[config.mk]
export PLATFORM = asap7
export DESIGN_NAME = pipeline_hazard_ctrl_flat
export DESIGN_NICKNAME = d
export VERILOG_FILES = /design/src/rtl/pipeline_hazard_ctrl_if.sv /design/src/rtl/pipeline_hazard_ctrl.sv /design/src/flat_wrapper.sv
export SDC_FILE = /design/constraint.sdc
export NUM_CORES = 1
export LEC_CHECK = 0
export BUFFER_PORTS_ARGS = -buffer_cell BUFx4_ASAP7_75t_R
export CORE_AREA = 2 2 6.1 6.3
export CORNER = BC
export CTS_CLUSTER_SIZE = 8
export DETAILED_ROUTE_END_ITERATION = 8
export DIE_AREA = 0 0 8.1 8.3
export PLACE_DENSITY = 0.75
export SYNTH_ARGS = -nofsm -noshare
export SYNTH_HDL_FRONTEND = slang
export SYNTH_SLANG_ARGS = --single-unit
[constraint.sdc]
# times in ps, capacitances in fF
create_clock -name CLK -period 130 [get_ports CLK]
set_input_delay 6.5 -clock CLK [delete_from_list [all_inputs] [get_ports CLK]]
set_output_delay 6.5 -clock CLK [all_outputs]
set_load 5 [all_outputs]
[src/rtl/pipeline_hazard_ctrl_if.sv]
`default_nettype none
// ============================================================================
//  Module      : pipeline_hazard_ctrl_if
//  Description : Bundle of hazard-detection inputs and pipeline-control
//                outputs exchanged between the five-stage pipeline datapath
//                and the hazard controller.
//  Revision    : 1.0  initial release
// ----------------------------------------------------------------------------
//  Signals (direction seen from the controller, i.e. the slave modport)
//    ihit, dhit                 in   fetch / data access complete this cycle
//    dmem_req_EX_MEM            in   EX/MEM instruction issues a load or store
//    load_ID_EX                 in   ID/EX instruction is a load
//    Rt_ID_EX, Rs_IF_ID,
//    Rt_IF_ID                   in   5-bit register indices for load-use check
//    branch_taken_EX_MEM        in   control transfer resolved taken
//    halt                       in   halt flag of the MEM/WB register
//    pc_en                      out  PC update enable
//    enable_*                   out  pipeline register enables
//    flush_*                    out  pipeline register bubble insert
//    halted                     out  controller sits in its terminal state
//  Modports
//    master : datapath side (drives hazard inputs, receives controls)
//    slave  : controller side
// ============================================================================
interface pipeline_hazard_ctrl_if;
  logic       ihit;
  logic       dhit;
  logic       dmem_req_EX_MEM;
  logic       load_ID_EX;
  logic [4:0] Rt_ID_EX;
  logic [4:0] Rs_IF_ID;
  logic [4:0] Rt_IF_ID;
  logic       branch_taken_EX_MEM;
  logic       halt;

  logic       pc_en;
  logic       enable_IF_ID;
  logic       enable_ID_EX;
  logic       enable_EX_MEM;
  logic       enable_MEM_WB;
  logic       flush_IF_ID;
  logic       flush_ID_EX;
  logic       flush_EX_MEM;
  logic       flush_MEM_WB;
  logic       halted;

  modport master (
    output ihit, dhit, dmem_req_EX_MEM, load_ID_EX,
           Rt_ID_EX, Rs_IF_ID, Rt_IF_ID, branch_taken_EX_MEM, halt,
    input  pc_en, enable_IF_ID, enable_ID_EX, enable_EX_MEM, enable_MEM_WB,
           flush_IF_ID, flush_ID_EX, flush_EX_MEM, flush_MEM_WB, halted
  );

  modport slave (
    input  ihit, dhit, dmem_req_EX_MEM, load_ID_EX,
           Rt_ID_EX, Rs_IF_ID, Rt_IF_ID, branch_taken_EX_MEM, halt,
    output pc_en, enable_IF_ID, enable_ID_EX, enable_EX_MEM, enable_MEM_WB,
           flush_IF_ID, flush_ID_EX, flush_EX_MEM, flush_MEM_WB, halted
  );
endinterface
`default_nettype wire

[src/rtl/pipeline_hazard_ctrl.sv]
`default_nettype none
// ============================================================================
//  Module      : pipeline_hazard_ctrl
//  Description : Hazard controller for a five-stage pipeline. Stalls on data
//                cache misses (DWAIT state), load-use dependences and fetch
//                misses, squashes wrong-path work on a taken branch and parks
//                the pipeline in a terminal HALTED state.
//  Revision    : 1.0  initial release
// ----------------------------------------------------------------------------
//  Ports
//    CLK           in   rising-edge clock
//    nRST          in   synchronous active-low reset
//    hz            --   pipeline_hazard_ctrl_if.slave (hazard inputs,
//                       pc_en / enable_* / flush_* / halted outputs)
//    stall_cycles  out  32-bit saturating stall counter
//                       (present only when PIPE_STALL_COUNT_EN is defined)
//  Configuration macro
//    PIPE_STALL_COUNT_EN : adds the stall_cycles output and its counter.
//  Notes
//    Pipeline controls are combinational from state and inputs; only the
//    state, the halted flag and the optional counter are registered.
// ============================================================================
module pipeline_hazard_ctrl (
  input  wire logic               CLK,
  input  wire logic               nRST,
  pipeline_hazard_ctrl_if.slave   hz
`ifdef PIPE_STALL_COUNT_EN
  ,
  output logic [31:0]             stall_cycles
`endif
);

  typedef enum logic [1:0] {
    S_RUN    = 2'd0,
    S_DWAIT  = 2'd1,
    S_HALTED = 2'd2
  } state_t;

  state_t r_state;
  state_t w_next_state;
  logic   r_halted;

  // hazard detection
  logic w_dmiss;
  logic w_load_use;

  // control outputs
  logic w_pc_en;
  logic w_en_if_id;
  logic w_en_id_ex;
  logic w_en_ex_mem;
  logic w_en_mem_wb;
  logic w_fl_if_id;
  logic w_fl_id_ex;
  logic w_fl_ex_mem;
  logic w_fl_mem_wb;

  assign w_dmiss = hz.dmem_req_EX_MEM & ~hz.dhit;

  // Index 0 is the hard-wired zero register, so a load targeting it never
  // produces a value anybody depends on.
  assign w_load_use = hz.load_ID_EX
                    & (hz.Rt_ID_EX != 5'd0)
                    & ((hz.Rt_ID_EX == hz.Rs_IF_ID) | (hz.Rt_ID_EX == hz.Rt_IF_ID));

  // --------------------------------------------------------------------------
  // Control outputs. The advance rules (branch > load-use > fetch miss >
  // normal) are shared between RUN and the completing cycle of DWAIT, so a
  // data miss costs no extra cycle once dhit arrives.
  // --------------------------------------------------------------------------
  always_comb begin
    w_pc_en     = 1'b0;
    w_en_if_id  = 1'b0;
    w_en_id_ex  = 1'b0;
    w_en_ex_mem = 1'b0;
    w_en_mem_wb = 1'b0;
    w_fl_if_id  = 1'b0;
    w_fl_id_ex  = 1'b0;
    w_fl_ex_mem = 1'b0;
    w_fl_mem_wb = 1'b0;

    if (!nRST) begin
      // Clock a bubble into every pipeline register while in reset.
      w_en_if_id  = 1'b1;
      w_en_id_ex  = 1'b1;
      w_en_ex_mem = 1'b1;
      w_en_mem_wb = 1'b1;
      w_fl_if_id  = 1'b1;
      w_fl_id_ex  = 1'b1;
      w_fl_ex_mem = 1'b1;
      w_fl_mem_wb = 1'b1;
    end else if (((r_state == S_RUN) && !hz.halt && !w_dmiss) ||
                 ((r_state == S_DWAIT) && hz.dhit)) begin
      if (hz.branch_taken_EX_MEM) begin
        // Redirect: the three younger stages hold wrong-path work.
        w_pc_en     = 1'b1;
        w_en_if_id  = 1'b1;
        w_en_id_ex  = 1'b1;
        w_en_ex_mem = 1'b1;
        w_en_mem_wb = 1'b1;
        w_fl_if_id  = 1'b1;
        w_fl_id_ex  = 1'b1;
        w_fl_ex_mem = 1'b1;
      end else if (w_load_use) begin
        // Hold PC and IF/ID, let the load move on and bubble behind it.
        // Next cycle the bubble sits in ID/EX, so the stall ends by itself.
        w_en_id_ex  = 1'b1;
        w_en_ex_mem = 1'b1;
        w_en_mem_wb = 1'b1;
        w_fl_id_ex  = 1'b1;
      end else if (!hz.ihit) begin
        // Fetch not back yet: keep the PC, feed a bubble into decode.
        w_en_if_id  = 1'b1;
        w_en_id_ex  = 1'b1;
        w_en_ex_mem = 1'b1;
        w_en_mem_wb = 1'b1;
        w_fl_if_id  = 1'b1;
      end else begin
        w_pc_en     = 1'b1;
        w_en_if_id  = 1'b1;
        w_en_id_ex  = 1'b1;
        w_en_ex_mem = 1'b1;
        w_en_mem_wb = 1'b1;
      end
    end
    // Remaining cases (halt, data miss, DWAIT without dhit, HALTED) freeze
    // the whole pipeline with the all-zero defaults.
  end

  // --------------------------------------------------------------------------
  // Next state. Halt outranks a simultaneous data miss.
  // --------------------------------------------------------------------------
  always_comb begin
    w_next_state = r_state;
    case (r_state)
      S_RUN: begin
        if (hz.halt)       w_next_state = S_HALTED;
        else if (w_dmiss)  w_next_state = S_DWAIT;
        else               w_next_state = S_RUN;
      end
      S_DWAIT: begin
        if (hz.dhit)       w_next_state = S_RUN;
        else               w_next_state = S_DWAIT;
      end
      S_HALTED:            w_next_state = S_HALTED;
      default:             w_next_state = S_RUN;
    endcase
  end

  always_ff @(posedge CLK) begin
    if (!nRST) begin
      r_state  <= S_RUN;
      r_halted <= 1'b0;
    end else begin
      r_state  <= w_next_state;
      r_halted <= (w_next_state == S_HALTED);
    end
  end

`ifdef PIPE_STALL_COUNT_EN
  logic [31:0] r_stall_cycles;

  // Counts every live cycle in which the PC is held; sticks at all-ones.
  always_ff @(posedge CLK) begin
    if (!nRST) begin
      r_stall_cycles <= 32'd0;
    end else if (!w_pc_en && (r_state != S_HALTED) &&
                 (r_stall_cycles != 32'hFFFF_FFFF)) begin
      r_stall_cycles <= r_stall_cycles + 32'd1;
    end
  end

  assign stall_cycles = r_stall_cycles;
`endif

  assign hz.pc_en         = w_pc_en;
  assign hz.enable_IF_ID  = w_en_if_id;
  assign hz.enable_ID_EX  = w_en_id_ex;
  assign hz.enable_EX_MEM = w_en_ex_mem;
  assign hz.enable_MEM_WB = w_en_mem_wb;
  assign hz.flush_IF_ID   = w_fl_if_id;
  assign hz.flush_ID_EX   = w_fl_id_ex;
  assign hz.flush_EX_MEM  = w_fl_ex_mem;
  assign hz.flush_MEM_WB  = w_fl_mem_wb;
  assign hz.halted        = r_halted;

endmodule
`default_nettype wire

[src/flat_wrapper.sv]
// flat-port wrapper written by rule: the top's interface ports become plain ports
module pipeline_hazard_ctrl_flat 
  (CLK, nRST, hz_ihit, hz_dhit, hz_dmem_req_EX_MEM, hz_load_ID_EX, hz_Rt_ID_EX, hz_Rs_IF_ID, hz_Rt_IF_ID, hz_branch_taken_EX_MEM, hz_halt, hz_pc_en, hz_enable_IF_ID, hz_enable_ID_EX, hz_enable_EX_MEM, hz_enable_MEM_WB, hz_flush_IF_ID, hz_flush_ID_EX, hz_flush_EX_MEM, hz_flush_MEM_WB, hz_halted);
  pipeline_hazard_ctrl_if hz_i ();
  input  wire logic CLK;
  input  wire logic nRST;
  input wire logic [$bits(hz_i.ihit)-1:0] hz_ihit;
  input wire logic [$bits(hz_i.dhit)-1:0] hz_dhit;
  input wire logic [$bits(hz_i.dmem_req_EX_MEM)-1:0] hz_dmem_req_EX_MEM;
  input wire logic [$bits(hz_i.load_ID_EX)-1:0] hz_load_ID_EX;
  input wire logic [$bits(hz_i.Rt_ID_EX)-1:0] hz_Rt_ID_EX;
  input wire logic [$bits(hz_i.Rs_IF_ID)-1:0] hz_Rs_IF_ID;
  input wire logic [$bits(hz_i.Rt_IF_ID)-1:0] hz_Rt_IF_ID;
  input wire logic [$bits(hz_i.branch_taken_EX_MEM)-1:0] hz_branch_taken_EX_MEM;
  input wire logic [$bits(hz_i.halt)-1:0] hz_halt;
  output wire logic [$bits(hz_i.pc_en)-1:0] hz_pc_en;
  output wire logic [$bits(hz_i.enable_IF_ID)-1:0] hz_enable_IF_ID;
  output wire logic [$bits(hz_i.enable_ID_EX)-1:0] hz_enable_ID_EX;
  output wire logic [$bits(hz_i.enable_EX_MEM)-1:0] hz_enable_EX_MEM;
  output wire logic [$bits(hz_i.enable_MEM_WB)-1:0] hz_enable_MEM_WB;
  output wire logic [$bits(hz_i.flush_IF_ID)-1:0] hz_flush_IF_ID;
  output wire logic [$bits(hz_i.flush_ID_EX)-1:0] hz_flush_ID_EX;
  output wire logic [$bits(hz_i.flush_EX_MEM)-1:0] hz_flush_EX_MEM;
  output wire logic [$bits(hz_i.flush_MEM_WB)-1:0] hz_flush_MEM_WB;
  output wire logic [$bits(hz_i.halted)-1:0] hz_halted;
  assign hz_i.ihit = hz_ihit;
  assign hz_i.dhit = hz_dhit;
  assign hz_i.dmem_req_EX_MEM = hz_dmem_req_EX_MEM;
  assign hz_i.load_ID_EX = hz_load_ID_EX;
  assign hz_i.Rt_ID_EX = hz_Rt_ID_EX;
  assign hz_i.Rs_IF_ID = hz_Rs_IF_ID;
  assign hz_i.Rt_IF_ID = hz_Rt_IF_ID;
  assign hz_i.branch_taken_EX_MEM = hz_branch_taken_EX_MEM;
  assign hz_i.halt = hz_halt;
  assign hz_pc_en = hz_i.pc_en;
  assign hz_enable_IF_ID = hz_i.enable_IF_ID;
  assign hz_enable_ID_EX = hz_i.enable_ID_EX;
  assign hz_enable_EX_MEM = hz_i.enable_EX_MEM;
  assign hz_enable_MEM_WB = hz_i.enable_MEM_WB;
  assign hz_flush_IF_ID = hz_i.flush_IF_ID;
  assign hz_flush_ID_EX = hz_i.flush_ID_EX;
  assign hz_flush_EX_MEM = hz_i.flush_EX_MEM;
  assign hz_flush_MEM_WB = hz_i.flush_MEM_WB;
  assign hz_halted = hz_i.halted;
  pipeline_hazard_ctrl u_core (.CLK(CLK), .nRST(nRST), .hz(hz_i));
endmodule
# Word-level counts from Yosys, hierarchy flattened
# Index checks and enable logic that the tools add are counted.
# totals
inputBits	23
latch_bits	0
rom_bits	0
ff_bits	3
mem_bits_rw	0
memories	0
# op_classes
shifts	0
div	0
bitwise	5
add_sub_neg	0
reduce_logical	8
muxes	28
n_eq_ne	5
multipliers	0
n_lt_le_gt_ge	0
# op_table
operator	count
$mux 1	26
$eq 5x5->1	2
$pmux 2 s3	1
$reduce_bool 5->1	1
$eq 2x2->1 const B	2
$and 1x1->1	3
$logic_and 1x1->1	3
$eq 2x1->1 const B	1
$logic_not 1->1	2
$logic_not 2->1	1
$mux 2	1
$logic_or 1x1->1	1
$not 1->1	1
$or 1x1->1	1

# Logic depth before layout (Yosys ltp)
# Gate-level depths: netlist of the first run.
# logic_depth
ltp_word	7
ltp_mapped	5
depth_no_buf	4

# Worst setup path before layout of the first run
# No wires, ideal clock.
# synth_path
path_type	register to output
startpoint	reg u_core.r_state[1]
endpoint	out hz_flush_IF_ID
path_stages_with_launch	6
required_time_ps	123.5
arrival_ps	151.4
path_buffers	1
path_slack_ps	-27.9
path_cell_list	DFFHQNx1 > INVx1 > AOI21x1 > AO21x1 > BUFx2 > OA211x2
# synth_via
elab_chain_len	6
# synth_rtl
element	line	text
start: declaration	pipeline_hazard_ctrl.sv:39	state_t r_state;
start signal: assignment	pipeline_hazard_ctrl.sv:155	r_state <= w_next_state;
$logic_not 2->1	pipeline_hazard_ctrl.sv:92	end else if (((r_state == S_RUN) && !hz.halt && !w_dmiss) ||
$logic_and 1x1->1 (2 in series)	pipeline_hazard_ctrl.sv:92	
$logic_or 1x1->1 *	pipeline_hazard_ctrl.sv:92	
$mux 1 *	pipeline_hazard_ctrl.sv:92	
$mux 1 *	pipeline_hazard_ctrl.sv:82	if (!nRST) begin
end: declaration	flat_wrapper.sv:21	output wire logic [$bits(hz_i.flush_IF_ID)-1:0] hz_flush_IF_ID;
# Mark *: on every way between the ends. The rest lies on a longest branch, timed or not.

# Worst setup path in the final report of the first run
# layout_path
startpoint	reg u_core.r_state[0]
endpoint	out hz_flush_IF_ID
# Same word-level chain as after synthesis.

==> results of run 1 <==
area by class of cell:
class | instances | share of cell area
Sequential cell | 2 | 0.0549
Inverter | 5 | 0.0220
Tap cell | 30 | 0.0824
Multi-Input combinational cell | 31 | 0.371
Timing Repair Buffer | 43 | 0.449
Clock buffer | 3 | 0.0206
metal layers:
layer / vias up / wire length (um) / global-route usage
M1: 226 / - / -
M2: 253 / 55 / 0.0502
M3: 39 / 70 / 0.0599
M4: 16 / 21 / 0.0186
M5: 0 / 17 / 0.0218
M6: 0 / 0 / 0
M7: - / 0 / 0
power breakdown:
group	internal (mW)	leakage, nW	switching [mW]
combinational	0.0785	7.40	0.0454
clock	0.0301	0.130	0.0120
sequential	0.0249	0.322	0.00113
total	0.133	7.85	0.0585
placed cells by master (no fill, tap or decap), drive strengths merged:
| cell type | instances |
|---|---|
| OR5 | 3 |
| BUF | 46 |
| INV | 5 |
| AOI21 | 2 |
| OA21 | 2 |
| AO211 | 1 |
| OAI21 | 1 |
| XOR2 | 10 |
| OR2 | 1 |
| NAND2 | 1 |
| OA211 | 3 |
| AND3 | 1 |
| DFFHQN | 2 |
| AND2 | 1 |
| AND4 | 1 |
| AO21 | 3 |
| OR3 | 1 |
worst paths after layout:
kind                          start                 to  slack [ps]  cells past startpoint
setup / recovery  u_core.r_state[0]     hz_flush_IF_ID         -29                      4
hold reg to reg   u_core.r_state[1]  u_core.r_state[0]          41                      1
hold / removal                 nRST  u_core.r_state[0]           3                      2
setup reg to reg  u_core.r_state[0]  u_core.r_state[0]          18                      4
kinds of logic after synthesis:
kind of cell           count (synthesis)
AO/OA/AOI/OAI                         12
flip-flops                             2
AND/OR/NAND/NOR                        9
XOR/XNOR                              10
buffers and inverters                  8
what timing repair did:
item | 4_1_cts | 5_1_grt
hold endpoints to repair | 0 | 0
gates resized for setup | 19 | 2
pin swaps | 4 | 6
setup buffers | 4 | 2
setup endpoints to repair | 8 | 8
stage by stage:
| step | instances | util |
|---|---|---|
| after floorplan | 41 | - |
| after global routing | 114 | 0.656 |
| after detailed placement | 106 | 0.581 |
| after CTS | 113 | 0.650 |
| after global placement | 106 | 0.581 |
| final | 114 | 0.656 |
==> results.sh, run 1 <==
export IMPL_min_period_ps=159
export IMPL_yosysWarningCount=1
export IMPL_path_class="reg2out"
export IMPL_ys_top_cells_by_area="XOR2x2 (26%), DFFHQNx1 (12%), OA211x2 (7.1%)"
export IMPL_final_setup_tns_ps=-192
export IMPL_rsz0062_at_grt="yes"
export IMPL_largest_register="u_core.r_state"
export IMPL_port_buffers=32
export IMPL_drt_initial_drc_count=2
export IMPL_diodes=0
export IMPL_placed_cell_area_um2=9.40
export IMPL_syn_area_um2=4.94
export IMPL_report_power_total_uw=192
export IMPL_hold_violations=0
export IMPL_num_rows=15
export IMPL_reg_top3="u_core.r_state x2"
export IMPL_power_density_nw_per_um2=18100
export IMPL_multi_input_area_um2=3.94
export IMPL_die_w_um=8.10
export IMPL_final_area_um2=10.6
export IMPL_critical_path_max_stage_delay_ps=42
export IMPL_synthFlopType="DFFHQNx1"
export IMPL_crit_required_ps=124
export IMPL_maxCapViolCount=0
export IMPL_synth_top_area_frac=0.260
export IMPL_cpMaxStageDelayCell="DFFHQNx1"
export IMPL_start_util=0.305
export IMPL_place_ws_ps=-25.2
export IMPL_syn_area_per_cell_um2=0.121
export IMPL_hold_path_class="in2reg"
export IMPL_path_delay_family="compound AO/OA/AOI/OAI gates"
export IMPL_setup_viol_count_final=8
export IMPL_worstSetupStartpointType="flop"
export IMPL_cp_cell_sequence="AO21x1 -> AO21x2 -> OA211x2 -> BUFx6f"
export IMPL_synth_xor_area_share=0.330
export IMPL_area_growth_pct=115
export IMPL_track_usage=0.0305
export IMPL_cts_root_buf="BUFx2"
export IMPL_path_max_fanout=4
export IMPL_clk_latency_ps=24
export IMPL_overflow=0
export IMPL_holdWs_ps=3.44
export IMPL_ir_worst_vdd_mv=3.54
export IMPL_synth_comb_area_leader="XOR/XNOR gates"
export IMPL_drc=0
export IMPL_grt_max_degree=5
export IMPL_path_buf_inv=1
export IMPL_drt_pass1_iterations=2
export IMPL_holdBufCountCts=0
export IMPL_dieArea_um2=67.2
export IMPL_path_clk_slew_ps=5
export IMPL_seqCellArea_um2=0.583
export IMPL_vias=534
export IMPL_netlist_instances=41
export IMPL_timing_final_ws_setup_ps=-28.8
export IMPL_hpwl_um=154
export IMPL_drive_above_1_share=0.762
export IMPL_ys_ff_latch=2
export IMPL_cts_tree="done"
export IMPL_cts_buffers=3
export IMPL_synthesis_nets=64
export IMPL_critPathArrivalTime_ps=152
export IMPL_slew_viol_final=0
export IMPL_timing_final_crit_share=1.22
export IMPL_yosysTopAreaCell="XOR2x2"
export IMPL_synth_common_cells="XOR2x2 (8), INVx1 (5)"
export IMPL_timing_critical_path_to_type="primary output"
export IMPL_async_flop_share=0
export IMPL_grt_pass1_wl_um=262
export IMPL_slew_headroom=0.919
export IMPL_routedWlPerCell_um=1.45
export IMPL_clk_path_buf_depth=2
export IMPL_yosysSeqAreaShare=0.118
export IMPL_synthAdderAreaFrac=0
export IMPL_tightest_slew_ps=26.0
export IMPL_status="finished with violations"
export IMPL_skew_ps=0.480
export IMPL_ioPinCount=33
export IMPL_htree_levels=1
export IMPL_coreArea_um2=16.2
export IMPL_final_antenna_net_count=0
export IMPL_die_h_um=8.30
export IMPL_post_drt_via_cell_ratio=4.68
export IMPL_nFillCells=83
export IMPL_cts_sinks=2
export IMPL_violations="negative setup slack"
export IMPL_grt_pass1_vias=571
export IMPL_synth_compound_area_frac=0.283
export IMPL_largest_register_ffs=2
export IMPL_post_synth_top_count_cell="XOR2x2"
export IMPL_gp_congestion=0.477
export IMPL_timing_fmax_mhz=6300
export IMPL_leakagePower_nw=7.85
export IMPL_fin_nets=109
export IMPL_wirelength_um=165
export IMPL_synth_distinct_cells=18
export IMPL_synth_simple_area_share=0.180
Power figures use the tool's default switching activity.
==> inputs of run 2 (changes only) <==
--- a/config.mk
+++ b/config.mk
@@ -5,13 +5,14 @@
 export SDC_FILE = /design/constraint.sdc
 export NUM_CORES = 1
 export LEC_CHECK = 0
-export BUFFER_PORTS_ARGS = -buffer_cell BUFx4_ASAP7_75t_R
+export ABC_AREA = 1
 export CORE_AREA = 2 2 6.1 6.3
 export CORNER = BC
 export CTS_CLUSTER_SIZE = 8
 export DETAILED_ROUTE_END_ITERATION = 8
 export DIE_AREA = 0 0 8.1 8.3
-export PLACE_DENSITY = 0.75
+export DONT_BUFFER_PORTS = 1
+export PLACE_DENSITY = 0.63
 export SYNTH_ARGS = -nofsm -noshare
 export SYNTH_HDL_FRONTEND = slang
 export SYNTH_SLANG_ARGS = --single-unit
==> results.sh, run 2 <==
export IMPL_critPathArrivalTime_ps=160
export IMPL_fin_nets=84
export IMPL_path_delay_family="flip-flops"
export IMPL_drt_pass1_iterations=1
export IMPL_clk_path_buf_depth=2
export IMPL_start_util=0.367
export IMPL_cp_cell_sequence="INVx4 -> OA21x2 -> INVx1 -> AO21x2 -> NAND2x2 -> NAND2x1"
export IMPL_final_antenna_net_count=0
export IMPL_maxCapViolCount=0
export IMPL_die_w_um=8.10
export IMPL_track_usage=0.0269
export IMPL_htree_levels=1
export IMPL_drc=0
export IMPL_ir_worst_vdd_mv=3.42
export IMPL_final_cell_mix="XNOR2x2 (9), INVx1 (8), NAND2x1 (6), BUFx2 (6), BUFx3 (4)"
export IMPL_report_power_total_uw=146
export IMPL_largest_register_ffs=2
export IMPL_wirelength_um=139
export IMPL_hold_violations=0
export IMPL_wl_m2_um=44
export IMPL_port_buffers=0
export IMPL_slew_headroom=0.880
export IMPL_hold_path_class="in2reg"
export IMPL_ioPinCount=33
export IMPL_min_from="hz_dhit"
export IMPL_reg2reg_setup_slack_ps=13
export IMPL_routed_top_layer="M5"
export IMPL_holdPathEnd="u_core.r_state[0]"
export IMPL_routedWlPerCell_um=1.56
export IMPL_path_class="reg2out"
export IMPL_ys_ff_latch=2
export IMPL_ys_top_cells_by_area="XNOR2x2 (24%), DFFHQNx1 (9.8%), NAND2x1 (8.8%)"
export IMPL_tightest_slew_ps=38.3
export IMPL_r2r_start="u_core.r_state[1]"
export IMPL_violations="negative setup slack"
export IMPL_gp_congestion=0.494
export IMPL_dieArea_um2=67.2
export IMPL_multi_input_area_um2=4.64
export IMPL_timing_final_ws_setup_ps=-36.1
export IMPL_path_buf_inv=2
export IMPL_clk_latency_ps=24
export IMPL_die_h_um=8.30
export IMPL_reg2reg_depth=5
export IMPL_layout_commonest_cell="XNOR2x2"
export IMPL_power_density_nw_per_um2=20000
export IMPL_cts_sinks=2
export IMPL_skew_ps=0.692
export IMPL_hpwl_um=133
export IMPL_m4_wirelength_um=27
export IMPL_synthFlopType="DFFHQNx1"
export IMPL_dr_wl_m3_um=51
export IMPL_netlist_instances=52
export IMPL_syn_area_per_cell_um2=0.114
export IMPL_synth_common_cells="XNOR2x2 (9), INVx1 (8), NAND2x1 (6)"
export IMPL_reg_top3="u_core.r_state x2"
export IMPL_rsz0062_at_grt="yes"
export IMPL_crit_required_ps=124
export IMPL_path_clk_slew_ps=5
export IMPL_cpMaxStageDelayCell="DFFHQNx1"
export IMPL_post_drt_via_cell_ratio=4.96
export IMPL_min_period_ps=166
export IMPL_nFillCells=86
export IMPL_min_path_cells=3
export IMPL_worstSetupStartpointType="flop"
export IMPL_leakagePower_nw=4.69
export IMPL_cts_buffers=3
export IMPL_seqCellArea_um2=0.583
export IMPL_vias=441
export IMPL_slew_viol_final=0
export IMPL_synth_distinct_cells=21
export IMPL_overflow=0
export IMPL_timing_rr_end="u_core.r_state[0]"
export IMPL_num_rows=15
export IMPL_drive_above_1_share=0.492
export IMPL_cts_root_buf="BUFx2"
export IMPL_grt_max_degree=5
export IMPL_grt_pass1_vias=446
export IMPL_area_growth_pct=23.3
export IMPL_async_flop_share=0
export IMPL_post_synth_top_count_cell="XNOR2x2"
export IMPL_diodes=0
export IMPL_synthesis_nets=75
export IMPL_critical_path_max_stage_delay_ps=43
export IMPL_path_max_fanout=4
export IMPL_synth_top_area_frac=0.243
export IMPL_coreArea_um2=16.2
export IMPL_final_setup_tns_ps=-257
export IMPL_yosysWarningCount=1
export IMPL_yosysSeqAreaShare=0.0983
export IMPL_drt_initial_drc_count=0
export IMPL_setup_viol_count_final=8
export IMPL_yosysTopAreaCell="XNOR2x2"
export IMPL_timing_critical_path_to_type="primary output"
export IMPL_grt_pass1_wl_um=222
export IMPL_timing_fmax_mhz=6020
export IMPL_largest_register="u_core.r_state"
export IMPL_status="finished with violations"
export IMPL_place_ws_ps=-19.6
export IMPL_timing_final_crit_share=1.28
export IMPL_syn_area_um2=5.93
export IMPL_cts_tree="done"
## run 2: changes by cell type in the layout (fill, tap and decap cells not counted), moves of 3 or more
cell / previous run / this run
OR5x1: 3 / 0
INVx1: 4 / 8
BUFx2: 3 / 6
XNOR2x2: 0 / 9
BUFx3: 8 / 4
NAND2x1: 1 / 6
XOR2x2: 8 / 1
BUFx4: 23 / 0
BUFx6f: 11 / 0
NOR2x1: 0 / 3
## run 2: cells by family (layout without fill, tap and decap cells)
family / count (synthesis) / in the layout / synth area share
and+or+nand+nor: 18 / 18 / 0.322
buffers and inverters: 12 / 19 / 0.123
AOI/OAI and AO/OA: 10 / 10 / 0.187
xor gates and xnor gates: 10 / 10 / 0.270
DFF: 2 / 2 / 0.0983
## run 2: worst max-delay path by stage
stage	start	end	slack (ps)	cells after the start
CTS	u_core.r_state[1]	hz_enable_IF_ID	-37	6
global placement	u_core.r_state[1]	hz_enable_IF_ID	-18	6
global route	u_core.r_state[1]	hz_flush_IF_ID	-42	6
detailed placement	u_core.r_state[1]	hz_enable_IF_ID	-20	6
finish	u_core.r_state[1]	hz_enable_IF_ID	-36	6
floorplan	u_core.r_state[1]	hz_flush_EX_MEM	-23	7
## run 2: area by class of cell
class | instances | area share
well taps | 30 | 0.120
flip-flops and latches | 2 | 0.0797
multi-input cells | 38 | 0.633
clock buffers | 3 | 0.0299
inverters | 9 | 0.0598
repair buffers | 7 | 0.0777
## run 2: metal layers
| layer | global-route usage | vias to the layer above |
|---|---|---|
| M7 | 0 | - |
| M6 | 0 | 0 |
| M5 | 0.0162 | 0 |
| M4 | 0.0318 | 17 |
| M3 | 0.0436 | 41 |
| M2 | 0.0439 | 207 |
| M1 | - | 176 |
## run 2: tightest hold or removal path: stages
cell,delay [ps]
INVx1,5
AND3x1,12
BUFx2,12
## run 2: stage by stage
step,utilization,cells,hold slack [ps],area (um^2)
after floorplan,-,52,7.04,5.93
after global placement,0.424,83,8.59,6.87
after detailed placement,0.424,83,8.49,6.87
after CTS,0.452,89,2.49,7.32
after global routing,0.452,89,2.41,7.32
final,0.452,89,2.56,7.32
## run 2: where the power goes
group          leakage [nW]  internal, mW  switching, mW  total [mW]
combinational          4.24        0.0362         0.0417      0.0778
sequential            0.322        0.0249        0.00122      0.0261
clock                 0.130        0.0301         0.0121      0.0422
## run 2: timing repair
item	CTS	global route
setup buffers	0	0
hold buffers	3	0
endpoints found under the setup margin	8	8
hold endpoints to repair	2	0
pin swaps	1	2
resized for setup	1	0
==> inputs of run 3 (changes only) <==
--- a/config.mk
+++ b/config.mk
@@ -13,6 +13,7 @@
 export DIE_AREA = 0 0 8.1 8.3
 export DONT_BUFFER_PORTS = 1
 export PLACE_DENSITY = 0.63
+export REMOVE_ABC_BUFFERS = 1
 export SYNTH_ARGS = -nofsm -noshare
 export SYNTH_HDL_FRONTEND = slang
 export SYNTH_SLANG_ARGS = --single-unit
==> results.sh, run 3 (same netlist as run 2, synthesis figures left out) <==
export IMPL_coreArea_um2=16.2
export IMPL_cts_sinks=2
export IMPL_skew_ps=0.534
export IMPL_timing_final_ws_setup_ps=-35.4
export IMPL_path_clk_slew_ps=5
export IMPL_crit_required_ps=124
export IMPL_final_antenna_net_count=0
export IMPL_violations="negative setup slack"
export IMPL_worstSetupStartpointType="flop"
export IMPL_grt_pass1_wl_um=214
export IMPL_clk_path_buf_depth=2
export IMPL_tightest_slew_ps=37.9
export IMPL_slew_viol_final=0
export IMPL_power_density_nw_per_um2=19600
export IMPL_hold_path_class="in2reg"
export IMPL_dp_cells=85
export IMPL_reg2reg_setup_slack_ps=11
export IMPL_post_drt_via_cell_ratio=4.95
export IMPL_diodes=0
export IMPL_placed_cell_area_um2=7.04
export IMPL_largest_register="u_core.r_state"
export IMPL_drc=0
export IMPL_startpoint="u_core.r_state[1]"
export IMPL_drt_pass1_iterations=1
export IMPL_place_ws_ps=-18.0
export IMPL_rsz0062_at_grt="yes"
export IMPL_final_cell_mix="XNOR2x2 (9), INVx1 (7), BUFx3 (7)"
export IMPL_cp_cell_sequence="INVx4 -> NOR2x2 -> OA21x2 -> AO21x2 -> NAND2x2 -> AOI21x1"
export IMPL_timing_final_crit_share=1.27
export IMPL_holdPathEnd="u_core.r_state[0]"
export IMPL_reg2reg_depth=5
export IMPL_drive_above_1_share=0.556
export IMPL_cts_tree="done"
export IMPL_path_max_fanout=4
export IMPL_grt_pass1_vias=469
export IMPL_start_util=0.367
export IMPL_layout_commonest_cell="XNOR2x2"
export IMPL_ioPinCount=33
export IMPL_drt_initial_drc_count=0
export IMPL_setup_viol_count_final=9
export IMPL_track_usage=0.0256
export IMPL_maxCapViolCount=0
export IMPL_ir_worst_vdd_mv=4.44
export IMPL_status="finished with violations"
export IMPL_routedWlPerCell_um=1.54
export IMPL_area_growth_pct=31.5
export IMPL_timing_critical_path_to_type="primary output"
export IMPL_hold_violations=0
export IMPL_critPathArrivalTime_ps=159
export IMPL_final_area_um2=7.80
export IMPL_wl_m2_um=41
export IMPL_dieArea_um2=67.2
export IMPL_fin_cells=93
export IMPL_timing_rr_end="u_core.r_state[1]"
export IMPL_path_class="reg2out"
export IMPL_die_h_um=8.30
export IMPL_wirelength_um=143
export IMPL_cts_buffers=3
export IMPL_die_w_um=8.10
export IMPL_htree_levels=1
export IMPL_m4_wirelength_um=21
export IMPL_timing_fmax_mhz=6040
export IMPL_dr_wl_m3_um=54
export IMPL_num_rows=15
export IMPL_min_from="hz_dhit"
export IMPL_fin_nets=88
export IMPL_min_path_cells=3
export IMPL_port_buffers=0
export IMPL_critical_path_max_stage_delay_ps=43
export IMPL_clk_latency_ps=24
export IMPL_gp_congestion=0.473
export IMPL_hpwl_um=133
export IMPL_cts_root_buf="BUFx2"
export IMPL_report_power_total_uw=153
export IMPL_r2r_start="u_core.r_state[1]"
export IMPL_cpMaxStageDelayCell="DFFHQNx1"
export IMPL_largest_register_ffs=2
export IMPL_final_setup_tns_ps=-260
export IMPL_min_period_ps=165
export IMPL_reg_top3="u_core.r_state x2"
export IMPL_leakagePower_nw=5.19
export IMPL_grt_max_degree=5
export IMPL_vias=460
export IMPL_slew_headroom=0.882
export IMPL_overflow=0
## run 3: cell count changes in the layout (fill, tap and decap cells not counted)
cell,previous run,this run
BUFx3,4,7
BUFx6f,0,1
INVx1,8,7
INVx2,0,1
NOR2x1,3,2
NOR2x2,0,1
## run 3: critical path: cells and delay by family (launching register included)
kind | cells | cell delay, ps
buffers and inverters | 1 | 10
and+or+nand+nor | 2 | 21
AOI/OAI and AO/OA | 3 | 60
DFF | 1 | 43
## run 3: where the power goes
group	switching, mW	internal [mW]	total [mW]
clock network	0.0127	0.0301	0.0428
registers	0.00125	0.0249	0.0262
logic	0.0431	0.0410	0.0841
total	0.0571	0.0960	0.153
## run 3: layout make-up
class | count | area, um^2
fill | 88 | 8.38
multi-input combinational | 38 | 4.69
timing repair buffer | 11 | 0.977
tap | 30 | 0.875
sequential | 2 | 0.583
inverter | 9 | 0.452
clock buffer | 3 | 0.219
## run 3: repair_timing
item / CTS / global route
hold endpoints to repair: 2 / 0
hold buffers: 3 / 0
gates resized for setup: 1 / 4
pin swaps: 3 / 2
setup endpoints to repair: 8 / 8
setup buffers: 1 / 1
## run 3: worst max path at each step
| stage | endpoint | slack (ps) | cells after the start |
|---|---|---|---|
| 2_1_floorplan | hz_flush_EX_MEM | -68 | 6 |
| 4_1_cts | hz_enable_IF_ID | -36 | 6 |
| 6_report | hz_flush_IF_ID | -35 | 6 |
| 5_1_grt | hz_flush_IF_ID | -40 | 6 |
| 3_3_place_gp | hz_flush_IF_ID | -16 | 6 |
| 3_5_place_dp | hz_flush_IF_ID | -18 | 6 |
## run 3: metrics by stage
step           hold slack [ps]  utilization
6_report                  2.63        0.482
3_3_place_gp              8.51        0.435
5_1_grt                   2.61        0.482
2_1_floorplan             7.04            -
3_5_place_dp              8.40        0.435
4_1_cts                   2.48        0.468
## run 3: routing by layer
metal	share of wire	vias up	GRT usage
M7	0	-	0
M3	0.38	44	0.0432
M1	-	184	-
M6	0	0	0
M4	0.15	18	0.0234
M5	0.17	0	0.0255
M2	0.29	214	0.0371
